**config.mk**
```make
export PLATFORM = asap7
export DESIGN_NAME = pinwheel_ram_arbiter
export DESIGN_NICKNAME = d
export VERILOG_FILES = /design/src/rtl/pinwheel_bus_pkg.sv /design/src/rtl/pinwheel_ram_arbiter_rr_arb2.sv /design/src/rtl/pinwheel_ram_arbiter.sv
export SDC_FILE = /design/constraint.sdc
export NUM_CORES = 1
export LEC_CHECK = 0
export BUFFER_PORTS_ARGS = -buffer_cell BUFx2_ASAP7_75t_R
export CAP_MARGIN = 10
export CORE_ASPECT_RATIO = 0.5
export CORE_MARGIN = 1
export CORE_UTILIZATION = 33
export CORNER = TC
export DETAILED_ROUTE_END_ITERATION = 10
export PLACE_DENSITY = 0.82
export SLEW_MARGIN = 30
export SYNTH_ARGS = -nofsm -noshare
export SYNTH_HDL_FRONTEND = slang
export SYNTH_SLANG_ARGS = --single-unit
```
**constraint.sdc**
```tcl
# times in ps, capacitances in fF
create_clock -name clock -period 420 [get_ports clock]
set_input_delay 84 -clock clock [delete_from_list [all_inputs] [get_ports clock]]
set_output_delay 84 -clock clock [all_outputs]
set_load 1 [all_outputs]
```
**src/rtl/pinwheel_bus_pkg.sv**
```systemverilog
// Shared bus constants and types for the pinwheel RAM arbiter.
// Region tags live in addr[31:28].
package pinwheel_bus_pkg;

  localparam logic [3:0] TAG_CODE  = 4'h0;
  localparam logic [3:0] TAG_DATA  = 4'h8;
  localparam logic [3:0] TAG_DEBUG = 4'hF;

  localparam int RAM_ADDR_BITS_DEF = 12;

  typedef logic master_id_t;

endpackage

```
**src/rtl/pinwheel_ram_arbiter_rr_arb2.sv**
```systemverilog
// Two-way round-robin grant with a lock override.
// Purely combinational; state is held by the caller.
module rr_arb2
  import pinwheel_bus_pkg::*;
(
  input  logic [1:0] req,
  input  master_id_t last_grant,
  input  logic       lock_hold,
  input  master_id_t lock_owner,
  output logic       gnt_vld,
  output master_id_t gnt_id
);

  logic use_lock;

  assign use_lock = lock_hold && req[lock_owner];

  always_comb begin
    gnt_vld = 1'b0;
    gnt_id  = 1'b0;
    unique case (1'b1)
      use_lock: begin
        gnt_vld = 1'b1;
        gnt_id  = lock_owner;
      end
      (!use_lock && req == 2'b11): begin
        gnt_vld = 1'b1;
        gnt_id  = ~last_grant;
      end
      (!use_lock && req == 2'b01): begin
        gnt_vld = 1'b1;
        gnt_id  = 1'b0;
      end
      (!use_lock && req == 2'b10): begin
        gnt_vld = 1'b1;
        gnt_id  = 1'b1;
      end
      default: begin
        gnt_vld = 1'b0;
        gnt_id  = 1'b0;
      end
    endcase
  end

endmodule

```
**src/rtl/pinwheel_ram_arbiter.sv**
```systemverilog
// Two-master arbiter for the data block_ram port.
// Define PINWHEEL_ARB_STATS_EN to add per-master stall counters.
module pinwheel_ram_arbiter
  import pinwheel_bus_pkg::*;
#(
  parameter int         RAM_ADDR_BITS = RAM_ADDR_BITS_DEF,
  parameter int         LOCK_MAX      = 4,
  parameter logic [3:0] RAM_TAG       = TAG_DATA
) (
  input  logic                     clock,
  input  logic                     reset_in,
  input  logic                     m0_req,
  input  logic                     m0_lock,
  input  logic [31:0]              m0_addr,
  input  logic [31:0]              m0_wdata,
  input  logic [3:0]               m0_wmask,
  input  logic                     m0_wren,
  output logic                     m0_ready,
  output logic                     m0_rvalid,
  output logic [31:0]              m0_rdata,
  input  logic                     m1_req,
  input  logic                     m1_lock,
  input  logic [31:0]              m1_addr,
  input  logic [31:0]              m1_wdata,
  input  logic [3:0]               m1_wmask,
  input  logic                     m1_wren,
  output logic                     m1_ready,
  output logic                     m1_rvalid,
  output logic [31:0]              m1_rdata,
  output logic [RAM_ADDR_BITS-1:0] ram_addr,
  output logic                     ram_cs,
  output logic [31:0]              ram_wdata,
  output logic [3:0]               ram_wmask,
  output logic                     ram_wren,
  input  logic [31:0]              ram_rdata,
  output logic                     bus_err
`ifdef PINWHEEL_ARB_STATS_EN
  ,
  output logic [15:0]              m0_stall_cnt,
  output logic [15:0]              m1_stall_cnt
`endif
);

  logic [1:0]  req;
  master_id_t  last_grant;
  master_id_t  lock_owner;
  master_id_t  rd_owner;
  logic        lock_owner_vld;
  logic [3:0]  lock_cnt;
  logic        lock_hold;
  logic        rd_pend;
  logic        rd_err;

  logic        arb_vld;
  master_id_t  gnt_id;
  logic        gnt;

  logic [31:0] g_addr;
  logic [31:0] g_wdata;
  logic [3:0]  g_wmask;
  logic        g_wren;
  logic        g_lock;
  logic        tag_hit;
  logic        lock_full;
  logic        unused_bits;

  assign req       = {m1_req, m0_req};
  assign lock_full = lock_cnt >= 4'(LOCK_MAX);
  assign lock_hold = lock_owner_vld && !lock_full;

  rr_arb2 u_arb (
    .req        (req),
    .last_grant (last_grant),
    .lock_hold  (lock_hold),
    .lock_owner (lock_owner),
    .gnt_vld    (arb_vld),
    .gnt_id     (gnt_id)
  );

  // Reset gates the grant so nothing is accepted while held.
  assign gnt     = arb_vld && reset_in;

  assign g_addr  = gnt_id ? m1_addr  : m0_addr;
  assign g_wdata = gnt_id ? m1_wdata : m0_wdata;
  assign g_wmask = gnt_id ? m1_wmask : m0_wmask;
  assign g_wren  = gnt_id ? m1_wren  : m0_wren;
  assign g_lock  = gnt_id ? m1_lock  : m0_lock;
  assign tag_hit = g_addr[31:28] == RAM_TAG;

  assign unused_bits = &{1'b0, g_addr};

  assign m0_ready  = gnt && !gnt_id;
  assign m1_ready  = gnt && gnt_id;

  assign ram_cs    = gnt && tag_hit;
  assign ram_wren  = ram_cs && g_wren;
  assign ram_addr  = gnt ? g_addr[RAM_ADDR_BITS+1:2] : '0;
  assign ram_wdata = gnt ? g_wdata : '0;
  assign ram_wmask = gnt ? g_wmask : '0;

  assign m0_rvalid = rd_pend && !rd_owner;
  assign m1_rvalid = rd_pend && rd_owner;
  assign m0_rdata  = (m0_rvalid && !rd_err) ? ram_rdata : '0;
  assign m1_rdata  = (m1_rvalid && !rd_err) ? ram_rdata : '0;

  always_ff @(posedge clock or negedge reset_in) begin
    if (!reset_in) begin
      last_grant     <= 1'b1;
      lock_owner     <= 1'b0;
      lock_owner_vld <= 1'b0;
      lock_cnt       <= '0;
      rd_pend        <= 1'b0;
      rd_owner       <= 1'b0;
      rd_err         <= 1'b0;
      bus_err        <= 1'b0;
    end else begin
      rd_pend  <= gnt && !g_wren;
      rd_owner <= gnt_id;
      rd_err   <= !tag_hit;
      if (gnt) begin
        last_grant <= gnt_id;
        if (!tag_hit) bus_err <= 1'b1;
        if (g_lock) begin
          if (lock_owner_vld && lock_owner == gnt_id) begin
            if (!lock_full) lock_cnt <= lock_cnt + 4'd1;
          end else begin
            lock_owner     <= gnt_id;
            lock_owner_vld <= 1'b1;
            lock_cnt       <= 4'd1;
          end
        end else begin
          lock_owner_vld <= 1'b0;
          lock_cnt       <= '0;
        end
      end else if (lock_owner_vld && !req[lock_owner]) begin
        lock_owner_vld <= 1'b0;
        lock_cnt       <= '0;
      end
    end
  end

`ifdef PINWHEEL_ARB_STATS_EN
  always_ff @(posedge clock or negedge reset_in) begin
    if (!reset_in) begin
      m0_stall_cnt <= '0;
      m1_stall_cnt <= '0;
    end else begin
      if (m0_req && !m0_ready && m0_stall_cnt != 16'hFFFF)
        m0_stall_cnt <= m0_stall_cnt + 16'd1;
      if (m1_req && !m1_ready && m1_stall_cnt != 16'hFFFF)
        m1_stall_cnt <= m1_stall_cnt + 16'd1;
    end
  end
`endif

endmodule
```
==> results.ini, run 1 <==
[clocking]
htree_levels=1
path_clk_slew_ps=17
ctsLongestPathBuffers=2
cts_tree=done
numCtsBuffers=3
cts-root-buf=BUFx4
clkLatencyLatePin_ps=48
cts_hold_buffers=0
clock-sinks=11

[cells_and_area]
antenna_cells=0
fin_area_um2=46.5
areaGrowthSynthToFinish_pct=83.1
drive_above_1_share_pct=78.5
nets=656

[die]
die_area_um2=118
initial_utilization_pct=34.6
pin_count=295
core_area_um2=73.5
die_width_um=14.4
rows=22
fp.dieH_um=8.20

[logic_synthesis]
yosysMostFrequentCell=AO22x2
yosys.area.top_type=AO22x2
syn_inst=209
synth_top_area_share_pct=27.0
synth_ff_type=DFFASRHQNx1
yosys-top-cells-area=AO22x2, DFFASRHQNx1, AND3x1
synth.distinct_cells=31
ys_ff_latch=11
avgSynthCellArea_um2=0.122
ys_seq_area_share_pct=16.4
yosysWarnings=1
async_flop_share_pct=100
syn_area_um2=25.4
synth_common_cells=AO22x2, AND3x1, AND2x2, BUFx2

[pwr]
comb_power_share_pct=67.5
seqPwrFrac_pct=17.9
intPower_uw=142
powerDensity_nw_per_um2=5050
leakagePower_nw=47.5
switching_power_uw=92.9
pwr-share-clk_pct=14.6
ir_drop_v=0.00200
p_sw_share_pct=39.6

[critical_path]
worstSetupPathType=flip-flop to primary output
crit_path_top_delay_cell=DFFASRHQNx1
cp.required_ps=336
cp-end-kind=primary output
critPathMostFrequentCell=BUFx6f
cp_cell_sequence=NAND2x2, BUFx6f, OR3x2, BUFx6f, AND3x4, BUFx10, AO22x2, BUFx2
cp_max_fo=19
crit_path_max_incr_delay_ps=70
cp_num_buf_inv=4
cp-start-kind=flip-flop
path_delay_family=buffers and inverters
critPathArrivalTime_ps=333

[timing]
clock.fmax_mhz=2400
finClkSkew_ps=1.93
hold_viol=0
tightest_slew_ps=92.9
setup_violations=0
fin_crit_sh_pct=99.2
fin_setup_tns_ps=0
hold_slack_ps=46.1
relSlewSlack_pct=71.0
finalMaxSlewViolations=0
min_period_ps=417

[route]
wire_per_inst_um=2.22
dr.pass1.iters=4
m2Wirelength_um=334
drt-total-wl_mm=1.16
drt_iter0_markers=107
vias=3478
wl_m3_um=478
avgViaCountPerCell=6.65
ant_nets=0
routed-wl-m4_um=188
drc=0

[global_routing]
grt_usage_pct=11.1
grt_max_degree=52
grt_pass1_wl_mm=1.69
grt_pass1_vias=3180
overflow=0

[flow_run]
drv_cap=0

[placed_design]
finalWeightedCongestion=0.584
hpwlAfterDp_mm=1.01
post_dp_cell_area_um2=45.2
port-buffer-count=262

[status]
outcome=finished, final reports clean

[min_path]
hp-class=primary input to flip-flop

## flip-flops by register name (all words and copies together), names as in the netlist
| register | cells |
|---|---|
| lock_cnt | 4 |
| bus_err | 1 |
| last_grant | 1 |
| lock_owner | 1 |
| lock_owner_vld | 1 |
| rd_err | 1 |
| rd_owner | 1 |
| rd_pend | 1 |
## metrics by stage
stage	power (mW)	setup WS [ps]	util [%]	std cells
detailed placement	0.195	10.0	61.5	515
global placement	0.193	11.2	61.5	515
CTS	0.229	-2.34	62.4	520
global route	0.242	-0.907	63.3	523
finish	0.235	3.24	63.3	523
floorplan	0.137	80.5	-	219
## power by group through the flow
| stage | sequential, mW | clock [mW] | combinational, mW |
|---|---|---|---|
| after floorplan | 0.0427 | 0 | 0.0948 |
| after global placement | 0.0426 | 0 | 0.151 |
| after detailed placement | 0.0427 | 0 | 0.152 |
| after CTS | 0.0420 | 0.0342 | 0.153 |
| after global routing | 0.0425 | 0.0351 | 0.165 |
| final | 0.0420 | 0.0342 | 0.158 |
## what timing repair did
action	4_1_cts	5_1_grt
setup buffers	1	1
resized for setup	2	9
endpoints found under the hold margin	0	0
gates cloned	0	2
endpoints found under the setup margin	48	48
pin swaps	0	1
## logic make-up (layout without fill, tap and decap cells)
family                 Yosys count  count (layout)  share of synthesized area (%)
buffers and inverters           32             291                           9.99
AND/OR/NAND/NOR                 94              95                           35.1
AO/OA/AOI/OAI                   71              71                           38.3
flip-flops                      11              11                           16.4
other                            1              11                          0.172
## layer usage
layer	global-route usage [%]	vias to the layer above	share of wire, %
M1	-	1301	-
M2	20.4	1616	29
M3	21.0	381	41
M4	6.22	180	16
M5	7.18	0	14
M6	0	0	0
M7	0	-	0
## cell type report
cell class              instances  area (µm²)
fillers                       415        26.9
repair buffers                276        20.6
multi-input cells             166        18.9
flip-flops and latches         11        4.17
well taps                      44        1.28
clock buffers                   4       0.510
inverters                      11       0.481
tie cells                      11       0.481
## worst paths after layout
check	from	endpoint	slack, ps	cells after the start
setup / recovery	lock_cnt[3]	ram_addr[0]	3	8
hold / removal	m0_lock	lock_owner	46	2
setup reg to reg	lock_cnt[3]	lock_cnt[2]	136	8
hold reg to reg	last_grant	last_grant	58	1
max in group asynchronous	reset_in	last_grant	341	2
min in group asynchronous	reset_in	lock_owner	47	2
## placed cells by master, fill, tap and decap left out, types with 2 or more instances in the layout
cell / synthesis / final
OR4x1: 4 / 4
NAND2x2: 2 / 2
AOI21x1: 3 / 3
BUFx3: 3 / 9
AND2x2: 35 / 35
BUFx2: 13 / 262
AO22x2: 47 / 47
OAI21x1: 6 / 6
NOR2x1: 5 / 5
NAND2x1: 4 / 4
AO22x1: 2 / 2
INVx1: 11 / 11
AOI22x1: 3 / 3
AO21x1: 3 / 3
TIEHIx1: 1 / 11
BUFx6f: 4 / 3
NAND3x1: 2 / 2
BUFx10: 0 / 2
AND3x1: 36 / 35
BUFx4: 0 / 3
OA21x2: 3 / 3
DFFASRHQNx1: 11 / 11
No activity file was read; power rests on OpenSTA's default activity.
==> run 2, diff against run 1 <==
--- a/config.mk
+++ b/config.mk
@@ -11,6 +11,7 @@
 export CORE_MARGIN = 1
 export CORE_UTILIZATION = 33
 export CORNER = TC
+export CTS_BUF_LIST = BUFx16f_ASAP7_75t_R
 export DETAILED_ROUTE_END_ITERATION = 10
 export PLACE_DENSITY = 0.82
 export SLEW_MARGIN = 30
==> results.ini, run 2 (synthesis results as in run 1) <==
[route]
drc=0  ; unchanged
drt-total-wl_mm=1.16  ; unchanged
drt_iter0_markers=84  ; was 107
avgViaCountPerCell=6.71  ; was 6.65
dr.pass1.iters=2  ; was 4
wire_per_inst_um=2.23  ; was 2.22 µm
ant_nets=0  ; unchanged
vias=3496  ; was 3478

[timing]
hold_viol=0  ; unchanged
fin_crit_sh_pct=99.5  ; was 99.2%
min_period_ps=418  ; was 417 ps
hold_slack_ps=59.3  ; was 46.1 ps
setup_violations=0  ; unchanged
grt_setup_unrepaired=true
finClkSkew_ps=1.13  ; was 1.93 ps
relSlewSlack_pct=71.0  ; about the same
clock.fmax_mhz=2390  ; was 2400 MHz
finalMaxSlewViolations=0  ; unchanged
tightest_slew_ps=92.8  ; was 92.9 ps
fin_setup_tns_ps=0  ; unchanged

[flow_run]
drv_cap=0  ; unchanged

[cells_and_area]
largest_register_ffs=4  ; unchanged
final_common_cell=BUFx2  ; unchanged
fin_util_pct=63.3  ; about the same
multiInputGateArea_um2=18.8  ; was 18.9 µm²
nets=654  ; was 656
top_register=lock_cnt  ; unchanged
fin_cells=521  ; was 523
areaGrowthSynthToFinish_pct=83.2  ; was 83.1%
nFillCells=412  ; was 415
fin_area_um2=46.5  ; about the same
antenna_cells=0  ; unchanged
regArea_um2=4.17  ; unchanged
drive_above_1_share_pct=78.2  ; was 78.5%
final_cell_mix=BUFx2, AO22x2, AND3x1, AND2x2  ; unchanged

[critical_path]
path_delay_family=buffers and inverters  ; unchanged
cp-start-kind=flip-flop  ; unchanged
cp_num_buf_inv=4  ; unchanged
critPathArrivalTime_ps=334  ; was 333 ps
critPathMostFrequentCell=BUFx3  ; was BUFx6f
crit_path_max_incr_delay_ps=71  ; was 70 ps
reg2reg_slack_ps=129  ; was 136 ps
regToRegStartpoint=lock_cnt[3]  ; unchanged
r2r-end=lock_cnt[2]  ; unchanged
cp.required_ps=336  ; about the same
worstSetupPathType=flip-flop to primary output  ; unchanged
cp.depth=8  ; unchanged
ff2ff_path_depth=8  ; unchanged
cp-end-kind=primary output  ; unchanged
crit_path_top_delay_cell=DFFASRHQNx1  ; unchanged
cp_cell_sequence=NAND2x2, BUFx3, OR3x2, BUFx3, AND3x1, BUFx10, AO22x2, BUFx2  ; was NAND2x2, BUFx6f, OR3x2, BUFx6f, AND3x4, BUFx10, AO22x2, BUFx2
cp_max_fo=38  ; was 19

[clocking]
numCtsBuffers=3  ; unchanged
clock-sinks=11  ; unchanged
ctsLongestPathBuffers=2  ; unchanged
htree_levels=1  ; unchanged
cts-root-buf=BUFx16f  ; was BUFx4
clkLatencyLatePin_ps=35  ; was 48 ps
cts_tree=done  ; unchanged
cts_hold_buffers=0  ; unchanged
path_clk_slew_ps=8  ; was 17 ps

[pwr]
p_sw_share_pct=36.7  ; was 39.6%
seqPwrFrac_pct=16.2  ; was 17.9%
intPower_uw=166  ; was 142 µW
pwr-share-clk_pct=24.9  ; was 14.6%
leakagePower_nw=47.3  ; was 47.5 nW
switching_power_uw=96.7  ; was 92.9 µW
comb_power_share_pct=58.9  ; was 67.5%
ir_drop_v=0.00226  ; was 0.00200 V
powerDensity_nw_per_um2=5660  ; was 5050 nW/µm²

[die]
die_width_um=14.4  ; unchanged
core_area_um2=73.5  ; unchanged
initial_utilization_pct=34.6  ; unchanged
die_area_um2=118  ; unchanged
rows=22  ; unchanged
pin_count=295  ; unchanged
fp.dieH_um=8.20  ; unchanged

[placed_design]
dp_cells=515  ; unchanged
port-buffer-count=262  ; unchanged
post_dp_cell_area_um2=45.2  ; unchanged
hpwlAfterDp_mm=1.01  ; unchanged
finalWeightedCongestion=0.584  ; unchanged

[global_routing]
grt_pass1_wl_mm=1.71  ; was 1.69 mm
grt_max_degree=52  ; unchanged
grt_pass1_vias=3200  ; was 3180
overflow=0  ; unchanged
grt_usage_pct=11.3  ; was 11.1%

[min_path]
holdPathStages=1  ; was 2
hp-class=flip-flop to flip-flop  ; was primary input to flip-flop
min-delay-start=last_grant  ; was m0_lock
hold_end=last_grant  ; was lock_owner

[status]
outcome=finished, final reports clean  ; unchanged

-- run 2: changes by cell type in the layout (fill, tap and decap cells not counted), sizes merged --
cell / before / now
BUF: 280 / 277
INV: 11 / 12
-- run 2: metrics by stage --
stage	setup slack (ps)	power (mW)
final	2.24	0.263
after global routing	-2.32	0.272
after CTS	3.28	0.261
after detailed placement	10.0	0.195
after global placement	11.2	0.193
after floorplan	80.5	0.137
-- run 2: final cells by class --
cell class / instances / share of cell area (%)
repair buffers: 274 / 43.6
tie cells: 11 / 1.03
clock buffers: 3 / 2.07
clock inverters: 1 / 0.125
multi-input cells: 166 / 40.5
inverters: 11 / 1.03
flip-flops and latches: 11 / 8.96
well taps: 44 / 2.76
-- run 2: worst reg2reg max path: stages (launching register included) --
cell and delay, ps:
DFFASRHQNx1 71, NAND2x2 16, BUFx3 26, OR3x2 40
BUFx3 25, AND2x2 20, AO221x2 44, NAND3x2 28
AOI22x1 15
-- run 2: power groups by stage --
stage,Combinational [mW],Sequential (mW),Clock (mW)
after floorplan,0.0948,0.0427,0
after global placement,0.151,0.0426,0
after detailed placement,0.152,0.0427,0
after CTS,0.153,0.0424,0.0659
after global routing,0.161,0.0429,0.0674
final,0.155,0.0426,0.0656
-- run 2: worst max-delay path by stage --
stage / from / endpoint / slack, ps
2_1_floorplan: lock_owner / ram_addr[0] / 80
3_3_place_gp: m0_req / ram_addr[0] / 11
3_5_place_dp: m0_req / ram_addr[0] / 10
4_1_cts: lock_cnt[3] / ram_addr[0] / 3
5_1_grt: lock_cnt[3] / ram_addr[0] / -2
6_report: lock_cnt[3] / ram_addr[0] / 2
-- run 2: repair_timing --
action,CTS,global route
cloned,0,1
setup endpoints to repair,7,40
setup buffers,0,1
resized for setup,1,1
-- run 2: per-layer routing --
| layer | routed length [µm] | up-vias | GRT usage (%) |
|---|---|---|---|
| M2 | 326 | 1621 | 20.6 |
| M3 | 481 | 392 | 21.5 |
| M7 | 0 | - | 0 |
| M1 | - | 1297 | - |
| M5 | 166 | 0 | 7.47 |
| M4 | 188 | 186 | 6.35 |
| M6 | 0 | 0 | 0 |
